### src/rtl/r2_butterfly_pipe.sv
// ---------------------------------------------------------------------------
// r2_butterfly_pipe
//   Four-stage pipelined fixed-point radix-2 DIT butterfly:
//     F0 = x1 + x2*W,  F1 = x1 - x2*W
//   W = cos - j*sin (forward) or cos + j*sin (inverse), selected per vector.
//   Optional divide-by-2 per vector, saturating outputs, sticky sat flag.
//   One butterfly per clock; a single global enable stalls the whole pipe
//   when the output is valid and not accepted downstream.
//
// Ports
//   clk        rising-edge clock
//   rst        asynchronous active-low reset
//   in_valid   input vector valid
//   in_ready   input accepted when in_valid & in_ready (combinational)
//   r1, i1     x1 real/imag          (signed DATA_W)
//   r2, i2     x2 real/imag          (signed DATA_W)
//   tw_cos     twiddle cosine        (signed Q1.(TW_W-1))
//   tw_sin     twiddle sine          (signed Q1.(TW_W-1))
//   in_inv     0: forward twiddle, 1: inverse twiddle
//   in_scale   1: halve both results
//   out_valid  result valid
//   out_ready  downstream accepts when out_valid & out_ready
//   f0r, f0i   F0 real/imag          (signed DATA_W, saturated)
//   f1r, f1i   F1 real/imag          (signed DATA_W, saturated)
//   clr_sat    synchronous clear of sat_flag (set wins)
//   sat_flag   sticky saturation indicator
//   busy       OR of all stage valid bits (combinational)
// ---------------------------------------------------------------------------
module r2_butterfly_pipe #(
  parameter int unsigned DATA_W = 16,
  parameter int unsigned TW_W   = 16
) (
  input  logic                     clk,
  input  logic                     rst,
  input  logic                     in_valid,
  output logic                     in_ready,
  input  logic signed [DATA_W-1:0] r1,
  input  logic signed [DATA_W-1:0] i1,
  input  logic signed [DATA_W-1:0] r2,
  input  logic signed [DATA_W-1:0] i2,
  input  logic signed [TW_W-1:0]   tw_cos,
  input  logic signed [TW_W-1:0]   tw_sin,
  input  logic                     in_inv,
  input  logic                     in_scale,
  output logic                     out_valid,
  input  logic                     out_ready,
  output logic signed [DATA_W-1:0] f0r,
  output logic signed [DATA_W-1:0] f0i,
  output logic signed [DATA_W-1:0] f1r,
  output logic signed [DATA_W-1:0] f1i,
  input  logic                     clr_sat,
  output logic                     sat_flag,
  output logic                     busy
);

  // Width plan: products fit DATA_W+TW_W (the only 2^(N-1)*2^(M-1) case is
  // positive and still representable); the cross sum needs one extra bit;
  // after the Q1.(TW_W-1) shift the twiddled value needs DATA_W+2 bits and
  // x1 +/- t needs DATA_W+3 bits.
  localparam int unsigned SW_W   = TW_W + 1;
  localparam int unsigned PROD_W = DATA_W + TW_W;
  localparam int unsigned SUM_W  = PROD_W + 1;
  localparam int unsigned T_W    = DATA_W + 2;
  localparam int unsigned F_W    = DATA_W + 3;
  localparam int unsigned SH     = TW_W - 1;

  localparam logic signed [SUM_W-1:0] RND     = SUM_W'(1) <<< (TW_W - 2);
  localparam logic signed [F_W-1:0]   SAT_MAX = F_W'({1'b0, {(DATA_W-1){1'b1}}});
  localparam logic signed [F_W-1:0]   SAT_MIN = ~SAT_MAX;

  // Optional halving with round half up.
  function automatic logic signed [F_W-1:0] half_rnd(input logic signed [F_W-1:0] v,
                                                     input logic                  sc);
    half_rnd = sc ? ((v + F_W'(1)) >>> 1) : v;
  endfunction

  function automatic logic is_sat(input logic signed [F_W-1:0] v);
    is_sat = (v > SAT_MAX) || (v < SAT_MIN);
  endfunction

  function automatic logic signed [DATA_W-1:0] clamp(input logic signed [F_W-1:0] v);
    if (v > SAT_MAX)      clamp = DATA_W'(SAT_MAX);
    else if (v < SAT_MIN) clamp = DATA_W'(SAT_MIN);
    else                  clamp = DATA_W'(v);
  endfunction

  // Global pipeline enable
  logic en;

  // S1: registered inputs with effective sine
  logic                     s1_v_q;
  logic signed [DATA_W-1:0] s1_r1_q, s1_i1_q, s1_r2_q, s1_i2_q;
  logic signed [TW_W-1:0]   s1_c_q;
  logic signed [SW_W-1:0]   s1_s_q, s1_s_d;
  logic                     s1_scale_q;

  // S2: partial products
  logic                     s2_v_q;
  logic signed [DATA_W-1:0] s2_r1_q, s2_i1_q;
  logic                     s2_scale_q;
  logic signed [PROD_W-1:0] s2_prc_q, s2_pis_q, s2_pic_q, s2_prs_q;
  logic signed [PROD_W-1:0] s2_prc_d, s2_pis_d, s2_pic_d, s2_prs_d;

  // S3: rounded twiddled x2
  logic                     s3_v_q;
  logic signed [DATA_W-1:0] s3_r1_q, s3_i1_q;
  logic                     s3_scale_q;
  logic signed [T_W-1:0]    s3_tr_q, s3_ti_q, s3_tr_d, s3_ti_d;
  logic signed [SUM_W-1:0]  sum_r, sum_i;

  // S4: output registers
  logic                     out_valid_q;
  logic signed [DATA_W-1:0] f0r_q, f0i_q, f1r_q, f1i_q;
  logic signed [DATA_W-1:0] f0r_d, f0i_d, f1r_d, f1i_d;
  logic                     sat_q;
  logic signed [F_W-1:0]    a0r, a0i, a1r, a1i;
  logic                     sat_any;

  assign en       = ~out_valid_q | out_ready;
  assign in_ready = en;
  assign busy     = s1_v_q | s2_v_q | s3_v_q | out_valid_q;

  assign out_valid = out_valid_q;
  assign f0r       = f0r_q;
  assign f0i       = f0i_q;
  assign f1r       = f1r_q;
  assign f1i       = f1i_q;
  assign sat_flag  = sat_q;

  // Effective sine: widened by one bit so negating the most negative value is exact.
  always_comb begin
    s1_s_d = SW_W'(tw_sin);
    if (in_inv) s1_s_d = -SW_W'(tw_sin);
  end

  // Products: operands sign-extended to the product width first.
  always_comb begin
    s2_prc_d = PROD_W'(s1_r2_q) * PROD_W'(s1_c_q);
    s2_pis_d = PROD_W'(s1_i2_q) * PROD_W'(s1_s_q);
    s2_pic_d = PROD_W'(s1_i2_q) * PROD_W'(s1_c_q);
    s2_prs_d = PROD_W'(s1_r2_q) * PROD_W'(s1_s_q);
  end

  // Cross sums, round half up, drop the Q fraction bits.
  always_comb begin
    sum_r   = SUM_W'(s2_prc_q) + SUM_W'(s2_pis_q) + RND;
    sum_i   = SUM_W'(s2_pic_q) - SUM_W'(s2_prs_q) + RND;
    s3_tr_d = T_W'(sum_r >>> SH);
    s3_ti_d = T_W'(sum_i >>> SH);
  end

  // Butterfly add/sub, optional halving, saturation.
  always_comb begin
    a0r = half_rnd(F_W'(s3_r1_q) + F_W'(s3_tr_q), s3_scale_q);
    a0i = half_rnd(F_W'(s3_i1_q) + F_W'(s3_ti_q), s3_scale_q);
    a1r = half_rnd(F_W'(s3_r1_q) - F_W'(s3_tr_q), s3_scale_q);
    a1i = half_rnd(F_W'(s3_i1_q) - F_W'(s3_ti_q), s3_scale_q);
    f0r_d   = clamp(a0r);
    f0i_d   = clamp(a0i);
    f1r_d   = clamp(a1r);
    f1i_d   = clamp(a1i);
    sat_any = is_sat(a0r) | is_sat(a0i) | is_sat(a1r) | is_sat(a1i);
  end

  // Pipeline registers: all stages advance together on en; data only loads
  // behind a valid so bubbles do not disturb held values.
  always_ff @(posedge clk or negedge rst) begin
    if (!rst) begin
      s1_v_q      <= 1'b0;
      s1_r1_q     <= '0;
      s1_i1_q     <= '0;
      s1_r2_q     <= '0;
      s1_i2_q     <= '0;
      s1_c_q      <= '0;
      s1_s_q      <= '0;
      s1_scale_q  <= 1'b0;
      s2_v_q      <= 1'b0;
      s2_r1_q     <= '0;
      s2_i1_q     <= '0;
      s2_scale_q  <= 1'b0;
      s2_prc_q    <= '0;
      s2_pis_q    <= '0;
      s2_pic_q    <= '0;
      s2_prs_q    <= '0;
      s3_v_q      <= 1'b0;
      s3_r1_q     <= '0;
      s3_i1_q     <= '0;
      s3_scale_q  <= 1'b0;
      s3_tr_q     <= '0;
      s3_ti_q     <= '0;
      out_valid_q <= 1'b0;
      f0r_q       <= '0;
      f0i_q       <= '0;
      f1r_q       <= '0;
      f1i_q       <= '0;
    end else if (en) begin
      s1_v_q      <= in_valid;
      s2_v_q      <= s1_v_q;
      s3_v_q      <= s2_v_q;
      out_valid_q <= s3_v_q;
      if (in_valid) begin
        s1_r1_q    <= r1;
        s1_i1_q    <= i1;
        s1_r2_q    <= r2;
        s1_i2_q    <= i2;
        s1_c_q     <= tw_cos;
        s1_s_q     <= s1_s_d;
        s1_scale_q <= in_scale;
      end
      if (s1_v_q) begin
        s2_r1_q    <= s1_r1_q;
        s2_i1_q    <= s1_i1_q;
        s2_scale_q <= s1_scale_q;
        s2_prc_q   <= s2_prc_d;
        s2_pis_q   <= s2_pis_d;
        s2_pic_q   <= s2_pic_d;
        s2_prs_q   <= s2_prs_d;
      end
      if (s2_v_q) begin
        s3_r1_q    <= s2_r1_q;
        s3_i1_q    <= s2_i1_q;
        s3_scale_q <= s2_scale_q;
        s3_tr_q    <= s3_tr_d;
        s3_ti_q    <= s3_ti_d;
      end
      if (s3_v_q) begin
        f0r_q <= f0r_d;
        f0i_q <= f0i_d;
        f1r_q <= f1r_d;
        f1i_q <= f1i_d;
      end
    end
  end

  // Sticky saturation flag: setting on an S4 load wins over a clear.
  always_ff @(posedge clk or negedge rst) begin
    if (!rst) begin
      sat_q <= 1'b0;
    end else if (en && s3_v_q && sat_any) begin
      sat_q <= 1'b1;
    end else if (clr_sat) begin
      sat_q <= 1'b0;
    end
  end

endmodule

### config.mk
export PLATFORM = ihp-sg13g2
export DESIGN_NAME = r2_butterfly_pipe
export DESIGN_NICKNAME = d
export VERILOG_FILES = /design/src/rtl/r2_butterfly_pipe.sv
export SDC_FILE = /design/constraint.sdc
export NUM_CORES = 2
export LEC_CHECK = 0
export ABC_CLOCK_PERIOD_IN_PS = 5600
export BUFFER_PORTS_ARGS = -buffer_cell sg13g2_buf_2
export CAP_MARGIN = 5
export CORE_MARGIN = 24
export CORE_UTILIZATION = 35
export CTS_CLUSTER_DIAMETER = 50
export CTS_CLUSTER_SIZE = 6
export DETAILED_ROUTE_END_ITERATION = 8
export GPL_TIMING_DRIVEN = 0
export PLACE_DENSITY_LB_ADDON = 0.1
export SLEW_MARGIN = 0
export SYNTH_ARGS = -nofsm -noshare
export SYNTH_HDL_FRONTEND = slang
export SYNTH_SLANG_ARGS = --single-unit
### constraint.sdc
create_clock -name clk -period 5.6 [get_ports clk]
set_input_delay 0.56 -clock clk [delete_from_list [all_inputs] [get_ports clk]]
set_output_delay 0.56 -clock clk [all_outputs]
set_load 0.05 [all_outputs]
# --- After elaboration in Yosys (flattened, before gate mapping) ---
# Cells that the tools add are included.
totals:
  ff_bits: 397
  inputBits: 103
  elab_cells: 87
op_classes:
  add_sub_neg: 13
  n_mul: 4
  order_cmp: 8
  muxes: 15
  n_bitwise: 8
  n_reduce_logical: 11
op_table:
  columns: ["op", "count"]
  rows:
  - ["16-bit 2-to-1 mux", 8]
  - ["19-bit by 2-bit adder with 19-bit output (second input constant)", 4]
  - ["19-bit by 16-bit greater-than comparator with 1-bit output (second input constant)", 4]
  - ["19-bit by 16-bit < comparator with 1-bit output (second input constant)", 4]
  - ["19-bit 2-to-1 mux", 4]
  - ["33-bit by 16-bit adder with 33-bit output (second input constant)", 2]
  - ["16-bit by 16-bit multiplier with 32-bit output", 2]
  - ["16-bit by 17-bit multiplier with 32-bit output", 2]
  - ["16-bit by 18-bit adder with 19-bit output", 2]
  - ["16-bit by 18-bit subtractor with 19-bit output", 2]
  - ["32-bit by 32-bit adder with 33-bit output", 1]
  - ["32-bit by 32-bit subtractor with 33-bit output", 1]
  - ["17-bit 2-to-1 mux", 1]
  - ["16-bit negator with 17-bit output", 1]
  - ["2-bit AND reduction", 4]
  - ["1-bit OR", 7]
  - ["1-bit logical OR", 4]
  - ["1-bit logical AND", 2]
  - ["1-bit 2-to-1 mux", 2]
  - ["2-bit nonzero test", 1]
  - ["1-bit NOT", 1]

# --- Depth between registers and ports, before layout ---
logic_depth:
  depth_word: 10
  ltp_mapped: 50
  ltp_nobuf: 35

# --- Worst setup path after synthesis ---
# OpenSTA, ideal clock, no wires.
synth_path:
  path_type: "register -> register"
  start: "register s1_r2_q[5]"
  end: "register s2_prc_q[31]"
  setup_time_ns: 0.126
  t_arrival_ns: 4.677
  required_time_ns: 5.474
  slack_ns: 0.796
  stages_incl_launch_ff: 44
  n_path_buf: 8
  synth_period_minus_slack_ns: 4.804
  path_cell_list: "dfrbpq_1 buf_16 nand2_1 and2_1 o21ai_1 xnor2_1 xor2_1 xnor2_1 mux2_1 buf_1 and4_1 o21ai_1 buf_2 nand2_1 xor2_1 buf_1 o21ai_1 a221oi_1 (+8 left out) a221oi_1 nor3_2 nor2_2 a21o_1 nand3_1 o21ai_1 buf_4 a221oi_1 nor3_2 nor2b_1 o21ai_1 nor2b_1 or3_1 o21ai_1 a221oi_1 nor3_2 xnor2_1 o21ai_1"
synth_between:
  elab_chain_cells: 1
synth_lines:
  columns: ["item", "line_no", "source"]
  rows:
  - ["start: declaration", "92", "logic signed [DATA_W-1:0] s1_r1_q, s1_i1_q, s1_r2_q, s1_i2_q;"]
  - ["start signal: assignment", "204", "s1_r2_q <= r2;"]
  - ["16-bit by 16-bit multiplier with 32-bit output", "138", "s2_prc_d = PROD_W'(s1_r2_q) * PROD_W'(s1_c_q);"]
  - ["end signal: assignment", "214", "s2_prc_q <= s2_prc_d;"]
  - ["end: declaration", "101", "logic signed [PROD_W-1:0] s2_prc_q, s2_pis_q, s2_pic_q, s2_prs_q;"]
# Every way passes these cells.
# A chain may end at the register's enable or synchronous reset.

# --- Worst setup path after layout ---
layout_path:
  start: "register s1_c_q[0]"
  end: "register s2_pic_q[10]"
layout_between:
  elab_chain_cells: 1
layout_lines:
  columns: ["item", "line_no", "source"]
  rows:
  - ["start: declaration", "93", "logic signed [TW_W-1:0] s1_c_q;"]
  - ["start signal: assignment", "206", "s1_c_q <= tw_cos;"]
  - ["16-bit by 16-bit multiplier with 32-bit output", "140", "s2_pic_d = PROD_W'(s1_i2_q) * PROD_W'(s1_c_q);"]
  - ["end signal: assignment", "216", "s2_pic_q <= s2_pic_d;"]
  - ["end: declaration", "101", null]
# Every way passes these cells.

==> impl_summary.txt <==
----------------------------------------------------
[Run status]
  Run status ... finished, violations left
  Failing checks ... fanout limit, setup timing

[Drt]
  Vias/cell ... 6.36
  Starting DRC count in detailed routing ... 7015
  Wire length per cell after detailed routing ... 37.1 um
  Antenna Nets Post-Route ... 0
  Metal3 wire len ... 227 mm
  DRC violation count after routing ... 0
  Amount of wire on Metal4 after detailed routing ... 58.3 mm
  Detailed-route via count ... 87.6k
  Routed Wire Length ... 511 mm
  Number of iterations in the first detailed-routing pass ... 5
  WL Metal2 ... 218 mm

[Synth]
  Synth unique cells ... 37
  Instance count of the mapped netlist ... 12.1k
  Top post-synthesis cells by count ... 2095 x sg13g2_nand2_1, 1849 x sg13g2_xnor2_1, 1422 x sg13g2_o21ai_1, 973 x sg13g2_nor2_1, 969 x sg13g2_buf_1
  Count leader, synth ... sg13g2_nand2_1
  Portion of the post-synthesis area used by sequential elements ... 0.142
  Synthesized netlist net count ... 12.2k
  Count of synthesis-stage warnings from yosys ... 1
  Area fraction of the dominant cell type after synthesis ... 0.196
  Flops & latches, synth ... 397
  Cell accounting for the most synthesized area ... sg13g2_xnor2_1
  Average cell area after synthesis ... 11.3 sq um
  Area of the mapped netlist ... 0.137 sq mm
  Largest cells by area after synthesis ... sg13g2_xnor2_1 20%, sg13g2_dfrbpq_1 14%, sg13g2_nand2_1 11%, sg13g2_o21ai_1 9.4%, sg13g2_xor2_1 6.2%
  Commonest register cell after synthesis ... sg13g2_dfrbpq_1

[Timing]
  Clk_skew ... 25.4 ps
  Post-route minimum period ... 6450 ps
  Number of max-slew violations in the final report ... 0
  Unrepaired setup endpoints after global routing ... true
  Setup TNS after final layout ... -3350 ps
  Hold Slack ... 277 ps
  Final hold violations ... 0
  Final critical-path setup slack ... -851 ps
  Setup-violating endpoint count in the final report ... 16
  Pins over their fanout limit ... 1
  Worst max-slew margin expressed relative to the limit ... 0.616
  Share of the cycle needed by the critical path after routing ... 1.15
  Max Clk Rate ... 155 MHz
  Worst Tran Pin Value ... 962 ps

[Floorplanning]
  Initial Utilization ... 0.353
  Y dimension of the die ... 673 um
  # Taps ... 0
  Boundary pin count ... 171
  Core region area ... 0.387 sq mm
  Die X ... 673 um
  Overall die area ... 0.453 sq mm
  Floorplan row count ... 164

[Clocking]
  CTS tree ... done
  Clock insertion delay at the later pin of the skew report ... 390 ps
  Clock Tree Root ... sg13g2_buf_16
  Bufs on Longest Clock Path ... 3
  Number of buffers created by CTS ... 107
  Clock-pin slew of the registers on the worst-case setup and hold paths ... 20 ps
  H-tree depth ... 4
  Cts hold-fix bufs ... 0
  Sinks on Clock Net ... 397

[Placed design]
  Port Buffers ... 168
  Final Wtd Congestion ... 0.522
  Cell Count Post-Placement ... 12.8k
  HPWL reported at the end of detailed placement ... 429 mm

[Global route]
  GRT Residual Overflow ... 0
  First-pass GRT wire length ... 688 mm
  Number of antenna violations at the first check in global routing ... 13
  Maximum number of pins on one net before global-route repair ... 17
  Number of global-route vias before repair ... 80.0k
  All-layer global routing usage ... 0.139

[Critical path]
  Sort of element at the end of the critical path ... register
  Start point of the critical path ... s1_c_q[0]
  CP peak stage delay ... 570 ps
  Crit path DAT ... 6690 ps
  Cell occurring most often along the worst timing path ... sg13g2_buf_1
  Critical-path cell with the highest stage delay ... sg13g2_xnor2_1
  CP max FO ... 8
  Worst Setup Start Kind ... register
  Type of the setup path with the least slack ... register to register
  Worst Path Required ... 5840 ps
  Launch point of the worst reg-to-reg path ... s1_c_q[0]

[Finish]
  # nets final ... 13.8k
  Fraction of final layout cells sized beyond drive strength 1 ... 0.104
  Number of non-filler instances in the completed layout ... 13.8k
  Area delta synth->final ... 17.1%
  Number of filler cells placed in the layout ... 25.3k

[Min path]
  Worst Hold Launch ... f0i[9]
  Hold crit path type ... register to register

[Flow run]
  Maximum capacitance violations ... 0

----------------------------------------------------
==> metal layers <==
metal   vias up  global-route usage  part of all wire
Metal4      267              0.0333              0.11
Metal3     4499               0.229              0.44
Metal5        -             0.00556             0.015
Metal2    40300               0.297              0.43
Metal1    42600                   -                 -
==> final timing paths <==
check / to / slack (ps) / depth (start not counted)
min in group asynchronous: s1_s_q[0] / 1140 / 3
worst max-delay path: s2_pic_q[10] / -850 / 62
max in group asynchronous: s1_i1_q[11] / 2820 / 9
worst max register to register: s2_pic_q[10] / -850 / 62
worst min-delay path: f0i[9] / 280 / 2
worst min register to register: f0i[9] / 280 / 2
==> per-stage QoR <==
step	util	worst slack [ps]	instance area, sq um
2_1_floorplan	-	796	137000
3_3_place_gp	0.357	-1180	138000
3_5_place_dp	0.368	-2950	142000
4_1_cts	0.399	-567	154000
5_1_grt	0.413	-906	160000
6_report	0.413	-851	160000
==> cell usage in the layout (no fill, tap or decap), drive strengths merged <==
cell / netlist / routed
nor2: 979 / 979
nor2b: 164 / 164
a21oi: 752 / 752
xor2: 588 / 588
nand3b: 29 / 29
buf: 1336 / 2978
nand4: 80 / 80
and3: 25 / 25
or4: 6 / 6
nor4: 19 / 19
dfrbpq: 397 / 397
antennanp: 0 / 4
a221oi: 115 / 115
nand2: 2113 / 2113
nand3: 149 / 149
or3: 28 / 28
or2: 295 / 295
a22oi: 169 / 169
nand2b: 292 / 292
and4: 12 / 12
a21o: 200 / 200
mux2: 210 / 210
inv: 348 / 386
xnor2: 1849 / 1849
and2: 366 / 366
nor3: 149 / 149
o21ai: 1422 / 1422
==> state kept, by name (all words and copies together) (netlist names), 16 cells and up <==
register,cells
s2_prc_q,32
s2_i1_q,16
s2_r1_q,16
s2_pic_q,32
f1i,16
s1_r2_q,16
f1r,16
s1_i1_q,16
s3_i1_q,16
f0i,16
s2_prs_q,32
s1_s_q,17
f0r,16
s3_r1_q,16
s3_ti_q,18
s1_c_q,16
s3_tr_q,18
s2_pis_q,32
s1_r1_q,16
s1_i2_q,16
==> logic make-up after synthesis <==
family / after synthesis / share of synthesized area
simple gates: 4706 / 0.277
compound gates: 2658 / 0.189
xor+xnor: 2437 / 0.259
buf+inv: 1684 / 0.105
flops: 397 / 0.142
mux: 210 / 0.0279
==> layout make-up <==
type                            instances  area (sq um)  area share
Inverter                              348          1940      0.0121
Timing Repair Buffer                 1545         15500      0.0966
Clock buffer                          124          5450      0.0341
Antenna cell                            4          21.8    0.000136
Sequential cell                       397         19500       0.122
Multi-Input combinational cell      10000        104000       0.648
Clock inverter                         38           308     0.00193
Buffer                               1309         13600      0.0850
==> critical path: cells and delay by family (launching register included) <==
kind	cells	cell delay, ps
XOR/XNOR	4	920
flip-flops	1	170
buffers and inverters	55	4940
AO/OA/AOI/OAI	3	220
==> timing repair <==
action | CTS | global route
resized for setup | 677 | 431
cloned | 0 | 0
pin swaps | 240 | 380
setup endpoints to repair | 86 | 82
setup buffers | 434 | 435
Power is left out: the tool's default activity adds up to more than one toggle a clock period on the data nets, which glitch-free logic cannot reach.
